<file path="src/rtl/sensor_seq_gen.sv">
// Drives the a/b optical-sensor lines through an entering or leaving car pattern on command.
// Each of the four phases is held for HOLD_CYCLES clocks; done pulses once per completed sequence.
module sensor_seq_gen #(
   parameter int unsigned HOLD_CYCLES = 4,
   parameter int unsigned CNT_W       = 8
) (
   input  logic clk,
   input  logic reset,
   input  logic start_in,
   input  logic start_out,
   output logic a,
   output logic b,
   output logic busy,
   output logic done,
   output logic dir
);

   typedef enum logic [2:0] {IDLE, PH1, PH2, PH3, GAP} state_t;

   localparam logic [CNT_W-1:0] LAST = CNT_W'(HOLD_CYCLES - 1);

   state_t           state_q, state_d;
   logic [CNT_W-1:0] cnt_q, cnt_d;
   logic             a_d, b_d, busy_d, done_d, dir_d;

   // State, hold counter and all outputs are registered together
   always_ff @(posedge clk or negedge reset) begin
      if (!reset) begin
         state_q <= IDLE;
         cnt_q   <= '0;
         a       <= 1'b0;
         b       <= 1'b0;
         busy    <= 1'b0;
         done    <= 1'b0;
         dir     <= 1'b1;
      end else begin
         state_q <= state_d;
         cnt_q   <= cnt_d;
         a       <= a_d;
         b       <= b_d;
         busy    <= busy_d;
         done    <= done_d;
         dir     <= dir_d;
      end
   end

   // Next state plus next output values, derived from the upcoming state
   always_comb begin
      state_d = state_q;
      cnt_d   = cnt_q;
      dir_d   = dir;
      done_d  = 1'b0;
      a_d     = 1'b0;
      b_d     = 1'b0;

      case (state_q)
         IDLE: begin
            // Simultaneous requests are contradictory and are dropped
            if (start_in ^ start_out) begin
               state_d = PH1;
               cnt_d   = '0;
               dir_d   = start_in;
            end
         end
         default: begin
            if (cnt_q == LAST) begin
               cnt_d = '0;
               case (state_q)
                  PH1:     state_d = PH2;
                  PH2:     state_d = PH3;
                  PH3:     state_d = GAP;
                  GAP: begin
                     state_d = IDLE;
                     done_d  = 1'b1;
                  end
                  default: state_d = IDLE;
               endcase
            end else begin
               cnt_d = cnt_q + CNT_W'(1);
            end
         end
      endcase

      busy_d = (state_d != IDLE);

      // Leaving is the entering pattern mirrored, so only one line toggles per phase
      case (state_d)
         PH1:     {a_d, b_d} = dir_d ? 2'b10 : 2'b01;
         PH2:     {a_d, b_d} = 2'b11;
         PH3:     {a_d, b_d} = dir_d ? 2'b01 : 2'b10;
         default: {a_d, b_d} = 2'b00;
      endcase
   end

endmodule

</file>
<file path="config.mk">
export PLATFORM = asap7
export DESIGN_NAME = sensor_seq_gen
export DESIGN_NICKNAME = d
export VERILOG_FILES = /design/src/rtl/sensor_seq_gen.sv
export SDC_FILE = /design/constraint.sdc
export NUM_CORES = 1
export LEC_CHECK = 0
export BUFFER_PORTS_ARGS = -buffer_cell BUFx4_ASAP7_75t_R
export CORE_MARGIN = 2
export CORE_UTILIZATION = 44
export CORNER = TC
export CTS_BUF_LIST = BUFx16f_ASAP7_75t_R
export DETAILED_ROUTE_END_ITERATION = 7
export GPL_TIMING_DRIVEN = 0
export PLACE_DENSITY_LB_ADDON = 0.08
export SYNTH_ARGS = -nofsm -noshare
export SYNTH_HDL_FRONTEND = slang
export SYNTH_SLANG_ARGS = --single-unit
</file>
<file path="constraint.sdc">
# times in ps, capacitances in fF
create_clock -name clk -period 740 [get_ports clk]
set_input_delay 111 -clock clk [delete_from_list [all_inputs] [get_ports clk]]
set_output_delay 111 -clock clk [all_outputs]
set_load 0.5 [all_outputs]
</file>
# --- Yosys cells after proc, flatten, opt, wreduce, memory -nomap -nowiden ---
# Cells that the tools add are included.
word_totals:
  ff_bits: 16
  input_bits: 4
  out_inout_bits: 5
  word_cells: 36
op_classes:
  n_addsub: 1
  eq_ne: 9
  muxes: 16
  bitwise_logic: 1
  reduce_logical: 2
op_table:
  columns: ["cell", "count"]
  rows:
  - ["$mux W8", 3]
  - ["$eq A3 B2 Y1 const B", 4]
  - ["$mux W3", 3]
  - ["$pmux W3 S3", 1]
  - ["$add A8 B1 Y8 const B", 1]
  - ["$eq A8 B2 Y1 const B", 1]
  - ["$eq A3 B1 Y1 const B", 2]
  - ["$pmux W1 S3", 2]
  - ["$mux W1", 5]
  - ["$mux W2", 2]
  - ["$eq A3 B3 Y1 const B", 1]
  - ["$logic_not A3 Y1", 1]
  - ["$reduce_bool A3 Y1", 1]
  - ["$ne A2 B2 Y1 const B", 1]
  - ["$xor A1 B1 Y1", 1]

# --- Depth between registers and ports, before layout ---
# Gate-level depths: netlist of run 1.
logic_depth:
  depth_word: 6
  mapped_depth: 6
  mapped_depth_nobuf: 4

# --- Least setup slack after synthesis of run 1 ---
# No wires, ideal clock.
synth_timing:
  kind: "input to register"
  startpoint: "in start_in"
  endpoint: "reg cnt_q[7]"
  setup_time_ps: 8.5
  arrival_ps: 255.0
  required_ps: 731.5
  path_slack_ps: 476.5
  stages: 5
  n_path_buf: 1
  path_cell_list: "XNOR2x2 OR2x2 BUFx2 OA211x2 AO21x2"
synth_between:
  elab_chain_len: 2
synth_lines:
  columns: ["element", "line_no", "source"]
  rows:
  - ["start: declaration", "9", "input logic start_in,"]
  - ["$xor A1 B1 Y1", "59", "if (start_in ^ start_out) begin"]
  - ["$ne A2 B2 Y1 (no source line)", null, null]
  - ["end signal: assignment", "38", "cnt_q <= cnt_d;"]
  - ["end: declaration", "23", "logic [CNT_W-1:0] cnt_q, cnt_d;"]
# Every way passes these cells.
# A chain may end at the register's enable or synchronous reset.

# --- Final worst setup path of run 1 ---
layout_timing:
  startpoint: "reg dir"
  endpoint: "out dir"
layout_rtl:
  columns: ["element", "line_no", "source"]
  rows:
  - ["start: declaration", "15", "output logic dir"]
  - ["start signal: assignment", "43", "dir <= dir_d;"]
# No word-level cell between the ends.

==> impl_metrics.ini, run 1 <==
[drt]
drcViolationCount = 0
wl_per_cell_um = 1.509
wl_m3_um = 138
viasPerCell = 5.653
wl_m4_um = 15
ant_nets = 0
vias = 978
drt_iter0_drc = 18
wl_m2_um = 99
dr.pass1.iters = 2
routed_wl_um = 261

[critical_path]
crit_type = flop to output port
crit_required_ps = 629
r2r_start = cnt_q[2]
cpPeakStageDelay_ps = 71
path_max_fanout = 4
cp_slowest_cell = DFFASRHQNx1
cp_cell_sequence = INVx1 > BUFx4
startpoint = dir
start_kind = flop
critical_path.endpoint = dir
crit_arrival_ps = 161
reg2reg_to = cnt_q[7]
reg2reg_depth = 4
r2r_slack_ps = 479
endpoint_kind = output port

[sta]
fin_worst_skew_ps = 1.537
finalWorstPathRequiredPeriod_ps = 271.9
relSlewSlack_pct = 79.93
slew_violations = 0
period_share_pct = 36.75
rsz0062_at_grt = false
fin_tns_setup_ps = 0
setup_violations = 0
worstMarginPinSlew_ps = 64.22
fmax_mhz = 3677
finalHoldViolations = 0

[logic_synthesis]
synth_warnings = 1
ys_ff_latch = 16
synth.avg_cell_area_um2 = 0.1450
syn_inst = 105
synth_area_um2 = 15.22
synth.distinct_cells = 34
synthArstFlopShare_pct = 100.0
synth_flop_cell = DFFASRHQNx1
ys_seq_area_share_pct = 39.85

[clocking]
cts_tree = built
clock_latency_ps = 36
cts.sinks = 16
numCtsBuffers = 3
cts-root-buf = BUFx16f
clockBufferDepth = 2
path_clk_slew_ps = 9
postCtsSetupBuffers = 0
h-tree-depth = 1
cts_hold_buf = 0
cts_resized = 0

[final_layout]
final_common_cell = INVx1
syn_to_final_growth_pct = 24.04
nets = 137
drive_gt1_share_pct = 29.77
diodes = 0
final_cell_mix = INVx1, DFFASRHQNx1, TIEHIx1, AO21x1

[pwr]
power_frac_clock_pct = 66.4
power_density_nw_per_um2 = 3053
p_int_uw = 45.77
vdd_drop_max_v = 0.002221
p_sw_uw = 11.86
leakage_uw = 0.01791
comb_power_share_pct = 3.8
switching_share_pct = 20.58
seq_power_share_pct = 29.7
p_total_uw = 57.65

[die]
io_pins = 9
die_area_um2 = 97.63
fp.dieH_um = 9.881
core_um2 = 32.76
fp.dieW_um = 9.881
start_util_pct = 46.46
std_cell_rows = 21

[status]
outcome = finished clean

[global_routing]
grt_max_degree = 17
grt_first_pass_wirelength_um = 438
grt.overflow.total = 0
grt.total_usage_pct = 3.417
grt_pass1_vias = 978

[placed_design]
io_buffers = 8
gp_congestion = 0.5008
place_hpwl_um = 193

[min_path]
hp-class = flop to flop

[job]
cap_violations = 0
[stage by stage]
stage               hold slack [ps]  setup slack [ps]  cell area, um^2  utilization, %  instances
global route                  79.39             463.6            18.88           57.63        173
CTS                           76.98             467.6            18.88           57.63        173
floorplan                     72.45             476.5            15.88               -        120
finish                        76.60             468.1            18.88           57.63        173
detailed placement            76.64             439.4            17.92           54.70        170
global placement              75.72             441.0            17.92           54.70        170
[per-layer routing]
metal | vias to the layer above | part of all wire (%) | track usage, %
M7 | - | 0 | 0
M6 | 0 | 0 | 0
M5 | 0 | 3.1 | 1.209
M4 | 8 | 5.7 | 1.311
M3 | 30 | 53 | 7.239
M2 | 546 | 38 | 6.797
M1 | 394 | - | -
[worst max-delay path: cells and delay by family, from the launching register on]
| kind | cells | cell delay [ps] |
|---|---|---|
| flip-flops | 1 | 71 |
| buffers and inverters | 2 | 54 |
[flip-flops by register name, summed over array words and instances (netlist names)]
signal,flops
a,1
b,1
busy,1
cnt_q,8
dir,1
done,1
state_q,3
[synth_stat cells, types with 3 or more instances]
cell type	n	share of area [%]
INVx1	18	5.2
AND4x1	3	2.0
NOR2x1	4	2.3
NAND2x1	8	4.6
AND2x2	4	2.3
OAI21x1	5	3.8
DFFASRHQNx1	16	40
AND3x1	3	1.7
AO31x2	3	4.6
AO21x1	9	5.2
[power groups by stage]
stage	sequential [uW]	clock [uW]	combinational [uW]
2_1_floorplan	17.4	0	1.01
3_3_place_gp	17.4	0	2.17
3_5_place_dp	17.4	0	2.20
4_1_cts	17.1	38.7	2.20
5_1_grt	17.1	39.9	2.38
6_report	17.1	38.3	2.20
[cell type report]
cell class	instances	area (um^2)
sequential	16	6.065
tie	16	0.6998
inverter	18	0.7873
fill	178	13.88
clock buffer	3	0.9623
buffer	6	0.8311
tap	42	1.225
multi-input combinational	64	7.494
timing repair buffer	8	0.8165
[worst min path at each step]
| stage | from | depth (start not counted) | end | slack, ps |
|---|---|---|---|---|
| 4_1_cts | cnt_q[5] | 3 | cnt_q[5] | 77 |
| 3_5_place_dp | cnt_q[5] | 3 | cnt_q[5] | 77 |
| 3_3_place_gp | cnt_q[5] | 3 | cnt_q[5] | 76 |
| 5_1_grt | cnt_q[5] | 3 | cnt_q[5] | 79 |
| 6_report | cnt_q[5] | 3 | cnt_q[5] | 77 |
| 2_1_floorplan | cnt_q[5] | 3 | cnt_q[5] | 72 |
[logic make-up (layout without fill, tap and decap cells)]
family                    after synthesis  count (layout)  synth area share (%)
buffers and inverters                  24              35                 10.63
xor gates and xnor gates                1               1                 1.054
and+or+nand+nor                        32              32                 21.26
DFF                                    16              16                 39.85
AOI/OAI and AO/OA                      31              31                 26.92
other                                   1              16                0.2874
Power figures use the tool's default switching activity.
==> run 2, diff against run 1 <==
- ABC_AREA: default -> 1
- clock period: 740 -> 285 ps (I/O delays scaled with it)
==> run 2 against run 1 <==
Net effect: routed wire length down 7.3%; critical path depth up 5; synthesized cell count increased by 12%; worst setup slack worse by 440 ps; global-route usage fell by 0.16 points; core utilization rose by 0.51 points; via count is 0.20% lower; critical endpoint is now b; largest power group unchanged.
==> impl_metrics.ini, run 2 <==
[status]
outcome = finished clean

[clocking]
h-tree-depth = 1
clockBufferDepth = 2
cts_hold_buf = 0
cts.sinks = 16
path_clk_slew_ps = 9
cts-root-buf = BUFx16f
clock_latency_ps = 36
numCtsBuffers = 3
postCtsSetupBuffers = 0
cts_resized = 0
cts_tree = built

[critical_path]
crit_required_ps = 303
start_kind = flop
cp_slowest_cell = DFFASRHQNx1
crit_type = flop to flop
endpoint_kind = flop
r2r_start = state_q[2]
startpoint = state_q[2]
cp.buffers_inverters = 1
crit_arrival_ps = 278
path_max_fanout = 10
cp_cell_sequence = NAND3x2 > NOR2x2 > INVx3 > OAI21x1 > OAI21x1 > NOR2x1 > NOR2x2
cp_top_family = simple AND/OR/NAND/NOR gates
cpPeakStageDelay_ps = 79

[logic_synthesis]
synth_flop_cell = DFFASRHQNx1
synthXorXnorAreaFrac_pct = 2.015
synthAdderAreaFrac_pct = 0.8242
syn_inst = 118
synth_comb_area_leader = simple AND/OR/NAND/NOR gates
synth_top_area_share_pct = 38.10
synth.most_common_cell = INVx1
ys_ff_latch = 16
synthArstFlopShare_pct = 100.0
synth_area_um2 = 15.92
synth_compound_area_share_pct = 14.84
synth.distinct_cells = 26
ys_top_cells_by_area = DFFASRHQNx1, NAND2x1, NOR2x1
synth-simple-area-share_pct = 35.35
yosys.area.top_type = DFFASRHQNx1
synth.avg_cell_area_um2 = 0.1349
synthTopCellsByCount = INVx1, DFFASRHQNx1, NAND2x1, NOR2x1
ys_seq_area_share_pct = 38.10
synth_warnings = 1

[drt]
vias = 976
dr.pass1.iters = 2
wl_m2_um = 96
ant_nets = 0
drt_iter0_drc = 11
wl_per_cell_um = 1.301
viasPerCell = 5.247
wl_m3_um = 122
drcViolationCount = 0
routed_wl_um = 242
wl_m4_um = 12

[job]
cap_violations = 0

[pwr]
power_density_nw_per_um2 = 7859
p_total_uw = 153.9
vdd_drop_max_v = 0.004738
leakage_uw = 0.01736

[final_layout]
final_cell_mix = INVx1, DFFASRHQNx1, TIEHIx1, NAND2x1, NOR2x1
reg.largest.list = cnt_q x8, state_q x3
diodes = 0
final_common_cell = INVx1
largest_reg_flops = 8
syn_to_final_growth_pct = 22.99
fin_util_pct = 58.14
largest-register = cnt_q
nets = 150
drive_gt1_share_pct = 25.00

[die]
start_util_pct = 47.27
die_area_um2 = 100.3
io_pins = 9
std_cell_rows = 21
fp.dieH_um = 10.02
core_um2 = 33.68
fp.dieW_um = 10.02

[global_routing]
grt_max_degree = 17
grt_first_pass_wirelength_um = 423
grt_pass1_vias = 958
grt.overflow.total = 0
grt.total_usage_pct = 3.254

[sta]
fin_tns_setup_ps = 0
period_share_pct = 91.12
slew_violations = 0
rsz0062_at_grt = false
fmax_mhz = 3851
fin_worst_skew_ps = 1.608
hold-worst-slack_ps = 13.40
setup_violations = 0
finalWorstPathRequiredPeriod_ps = 259.7
finalHoldViolations = 0
relSlewSlack_pct = 80.64
worstMarginPinSlew_ps = 61.96

[min_path]
hp-class = primary input to asynchronous set/reset pin

[placed_design]
io_buffers = 8
place_hpwl_um = 194.3
gp_congestion = 0.4924
==> run 2: cell count changes after synthesis, sizes merged, moves of 3 or more <==
cell / delta
NOR2: +16
BUF: -4
INV: +5
NAND2: +9
AO21: -9
AO31: -3
NOR3: +3
OR4: -3
AOI21: +6
==> run 2: cell families (layout without fill, tap and decap cells) <==
group / Yosys count / count (layout)
other: 1 / 16
buffers and inverters: 25 / 36
xor gates and xnor gates: 2 / 2
adders and majority gates: 1 / 1
DFF: 16 / 16
AOI/OAI and AO/OA: 21 / 21
and+or+nand+nor: 52 / 52
==> run 2: layout make-up <==
type / count / area, um^2
multi-input cells: 76 / 8.442
repair buffers: 8 / 0.8165
clock buffers: 3 / 0.9623
fillers: 189 / 14.10
flip-flops and latches: 16 / 6.065
tie cells: 16 / 0.6998
plain buffers: 2 / 0.2916
inverters: 23 / 1.079
well taps: 42 / 1.225
==> run 2: per-layer routing <==
metal,part of all wire (%),global-route usage [%],vias up
M2,40,7.069,528
M7,0,0,-
M5,4.1,1.125,0
M4,5.0,1.134,11
M1,-,-,401
M6,0,0,0
M3,50,6.465,36
==> run 2: through the flow <==
| stage | setup slack [ps] | std cells | cell area (um^2) |
|---|---|---|---|
| CTS | 23.22 | 186 | 19.58 |
| detailed placement | 23.74 | 183 | 18.62 |
| global placement | 24.85 | 183 | 18.62 |
| floorplan | 40.73 | 133 | 16.58 |
| global route | 13.92 | 186 | 19.58 |
| finish | 25.29 | 186 | 19.58 |
==> run 2: worst paths after layout <==
| path | to | slack [ps] | depth (start not counted) |
|---|---|---|---|
| min in group clk | dir | 61 | 3 |
| setup / recovery | b | 25 | 7 |
| max in group asynchronous | dir | 241 | 1 |
| hold / removal | state_q[0] | 13 | 1 |
| hold reg to reg | cnt_q[7] | 82 | 2 |
| setup reg to reg | b | 25 | 7 |
==> run 2: power by group <==
| part | internal, uW | switching [uW] | leakage (uW) |
|---|---|---|---|
| combinational | 2.28 | 4.45 | 0.0130 |
| clock | 72.7 | 26.2 | 0.00153 |
| sequential | 47.6 | 0.644 | 0.00278 |
==> run 3, diff against run 2 <==
- clock period: 285 -> 250 ps (I/O delays scaled with it)
==> run 3 against run 2 <==
Net effect: worst setup slack got worse by 21 ps; non-clock buffer count increased by 8; final cell count increased by 4.3%; via count increased by 2.3%; hold slack got worse by 5.1 ps; fmax increased by 5.6%; first-iteration DRC count decreased by 9.1%; flip-flop and latch count unchanged; largest cell class unchanged; largest power group unchanged.
==> impl_metrics.ini, run 3 (synthesis results as in run 2) <==
[pwr]
leakage_uw = 0.01914
vdd_drop_max_v = 0.005239
p_total_uw = 175.3
power_density_nw_per_um2 = 8617

[die]
start_util_pct = 47.27
die_area_um2 = 100.3
io_pins = 9
core_um2 = 33.68
std_cell_rows = 21
fp.dieH_um = 10.02
fp.dieW_um = 10.02

[critical_path]
crit_type = flop to flop
reg2reg_depth = 7
path_max_fanout = 4
crit_required_ps = 268
reg2reg_to = b
startpoint = cnt_q[7]
r2r_start = cnt_q[7]
start_kind = flop
crit_arrival_ps = 264
endpoint_kind = flop
r2r_slack_ps = 4
critical_path.endpoint = b

[placed_design]
dp_cells = 183
dp_slack_ps = -11.26
io_buffers = 8
gp_congestion = 0.4924
place_hpwl_um = 194.3

[sta]
hold-worst-slack_ps = 8.343
period_share_pct = 98.42
fin_ws_ps = 3.960
fin_worst_skew_ps = 1.644
slew_violations = 0
finalHoldViolations = 0
setup_violations = 0
worstMarginPinSlew_ps = 58.77
fmax_mhz = 4064
relSlewSlack_pct = 81.64
rsz0062_at_grt = true
finalWorstPathRequiredPeriod_ps = 246.0

[final_layout]
largest-register = cnt_q
largest_reg_flops = 8
final_common_cell = INVx1
final_cell_mix = INVx1, DFFASRHQNx1, TIEHIx1, NAND2x1, NOR2x1
multi_input_comb_area_um2 = 8.500
nets = 158
register_area_um2 = 6.065
drive_gt1_share_pct = 29.61
reg.largest.list = cnt_q x8, state_q x3
fillers = 186
diodes = 0
layoutNonFillerInstCount = 194
syn_to_final_growth_pct = 27.75

[global_routing]
grt.overflow.total = 0
grt.total_usage_pct = 3.289
grt_first_pass_wirelength_um = 428
grt_pass1_vias = 984
grt_max_degree = 17

[drt]
routed_wl_um = 245
vias = 998
ant_nets = 0
dr.pass1.iters = 2
viasPerCell = 5.144
wl_per_cell_um = 1.263
drcViolationCount = 0
drt_iter0_drc = 10

[clocking]
cts.sinks = 16
clockBufferDepth = 2
numCtsBuffers = 3
h-tree-depth = 1
cts_hold_buf = 0
clock_latency_ps = 36
cts-root-buf = BUFx16f
cts_tree = built
path_clk_slew_ps = 9

[min_path]
hp-class = primary input to asynchronous set/reset pin

[job]
cap_violations = 0

[status]
outcome = finished clean
==> run 3: cell types whose count changed in the layout (fill, tap and decap cells not counted), sizes merged <==
cell,previous run,this run
BUF,13,21
==> run 3: critical path, cell delays in order, from the launching register on <==
cell and delay (ps):
DFFASRHQNx1 73, NAND2x1 24, NOR2x1 30, NAND3x1 32
NAND2x2 20, NOR2x2 18, NOR2x1 19, NOR2x2 11
==> run 3: per-layer routing <==
layer  global-route usage, %  routed length [um]  vias to the layer above
M7                         0                   0                        -
M6                         0                   0                        0
M5                     1.125                  10                        0
M4                     1.134                  14                       11
M3                     6.588                 122                       39
M2                     7.105                  98                      531
M1                         -                   -                      417
==> run 3: how the worst min path moves through the flow <==
stage | start | end | cells after the start
2_1_floorplan | reset | dir | 0
3_3_place_gp | reset | busy | 1
3_5_place_dp | reset | a | 1
4_1_cts | reset | busy | 1
5_1_grt | reset | state_q[0] | 1
6_report | reset | state_q[0] | 1
==> run 3: area by class of cell <==
type / count / area share [%]
multi-input combinational: 76 / 41.79
sequential: 16 / 29.82
timing repair buffer: 16 / 7.455
tap: 42 / 6.022
inverter: 23 / 5.305
clock buffer: 3 / 4.731
tie: 16 / 3.441
buffer: 2 / 1.434
==> run 3: power breakdown <==
group	internal, uW	switching [uW]	total, uW
logic	2.60	5.04	7.66
registers	54.2	0.734	55.0
clock network	82.9	29.7	113
total	140	35.5	175
==> run 3: what timing repair did <==
action | 4_1_cts | 5_1_grt
setup buffers | 5 | 3
setup endpoints to repair | 4 | 6
gates resized for setup | 0 | 1
pin swaps | 1 | 8
==> run 3: through the flow <==
step / cell area (um^2) / util [%] / TNS, ps
after floorplan: 16.58 / - / 0
after global placement: 18.62 / 55.28 / -31.06
after detailed placement: 18.62 / 55.28 / -36.78
after CTS: 20.02 / 59.44 / 0
after global routing: 20.34 / 60.39 / -7.686
final: 20.34 / 60.39 / 0
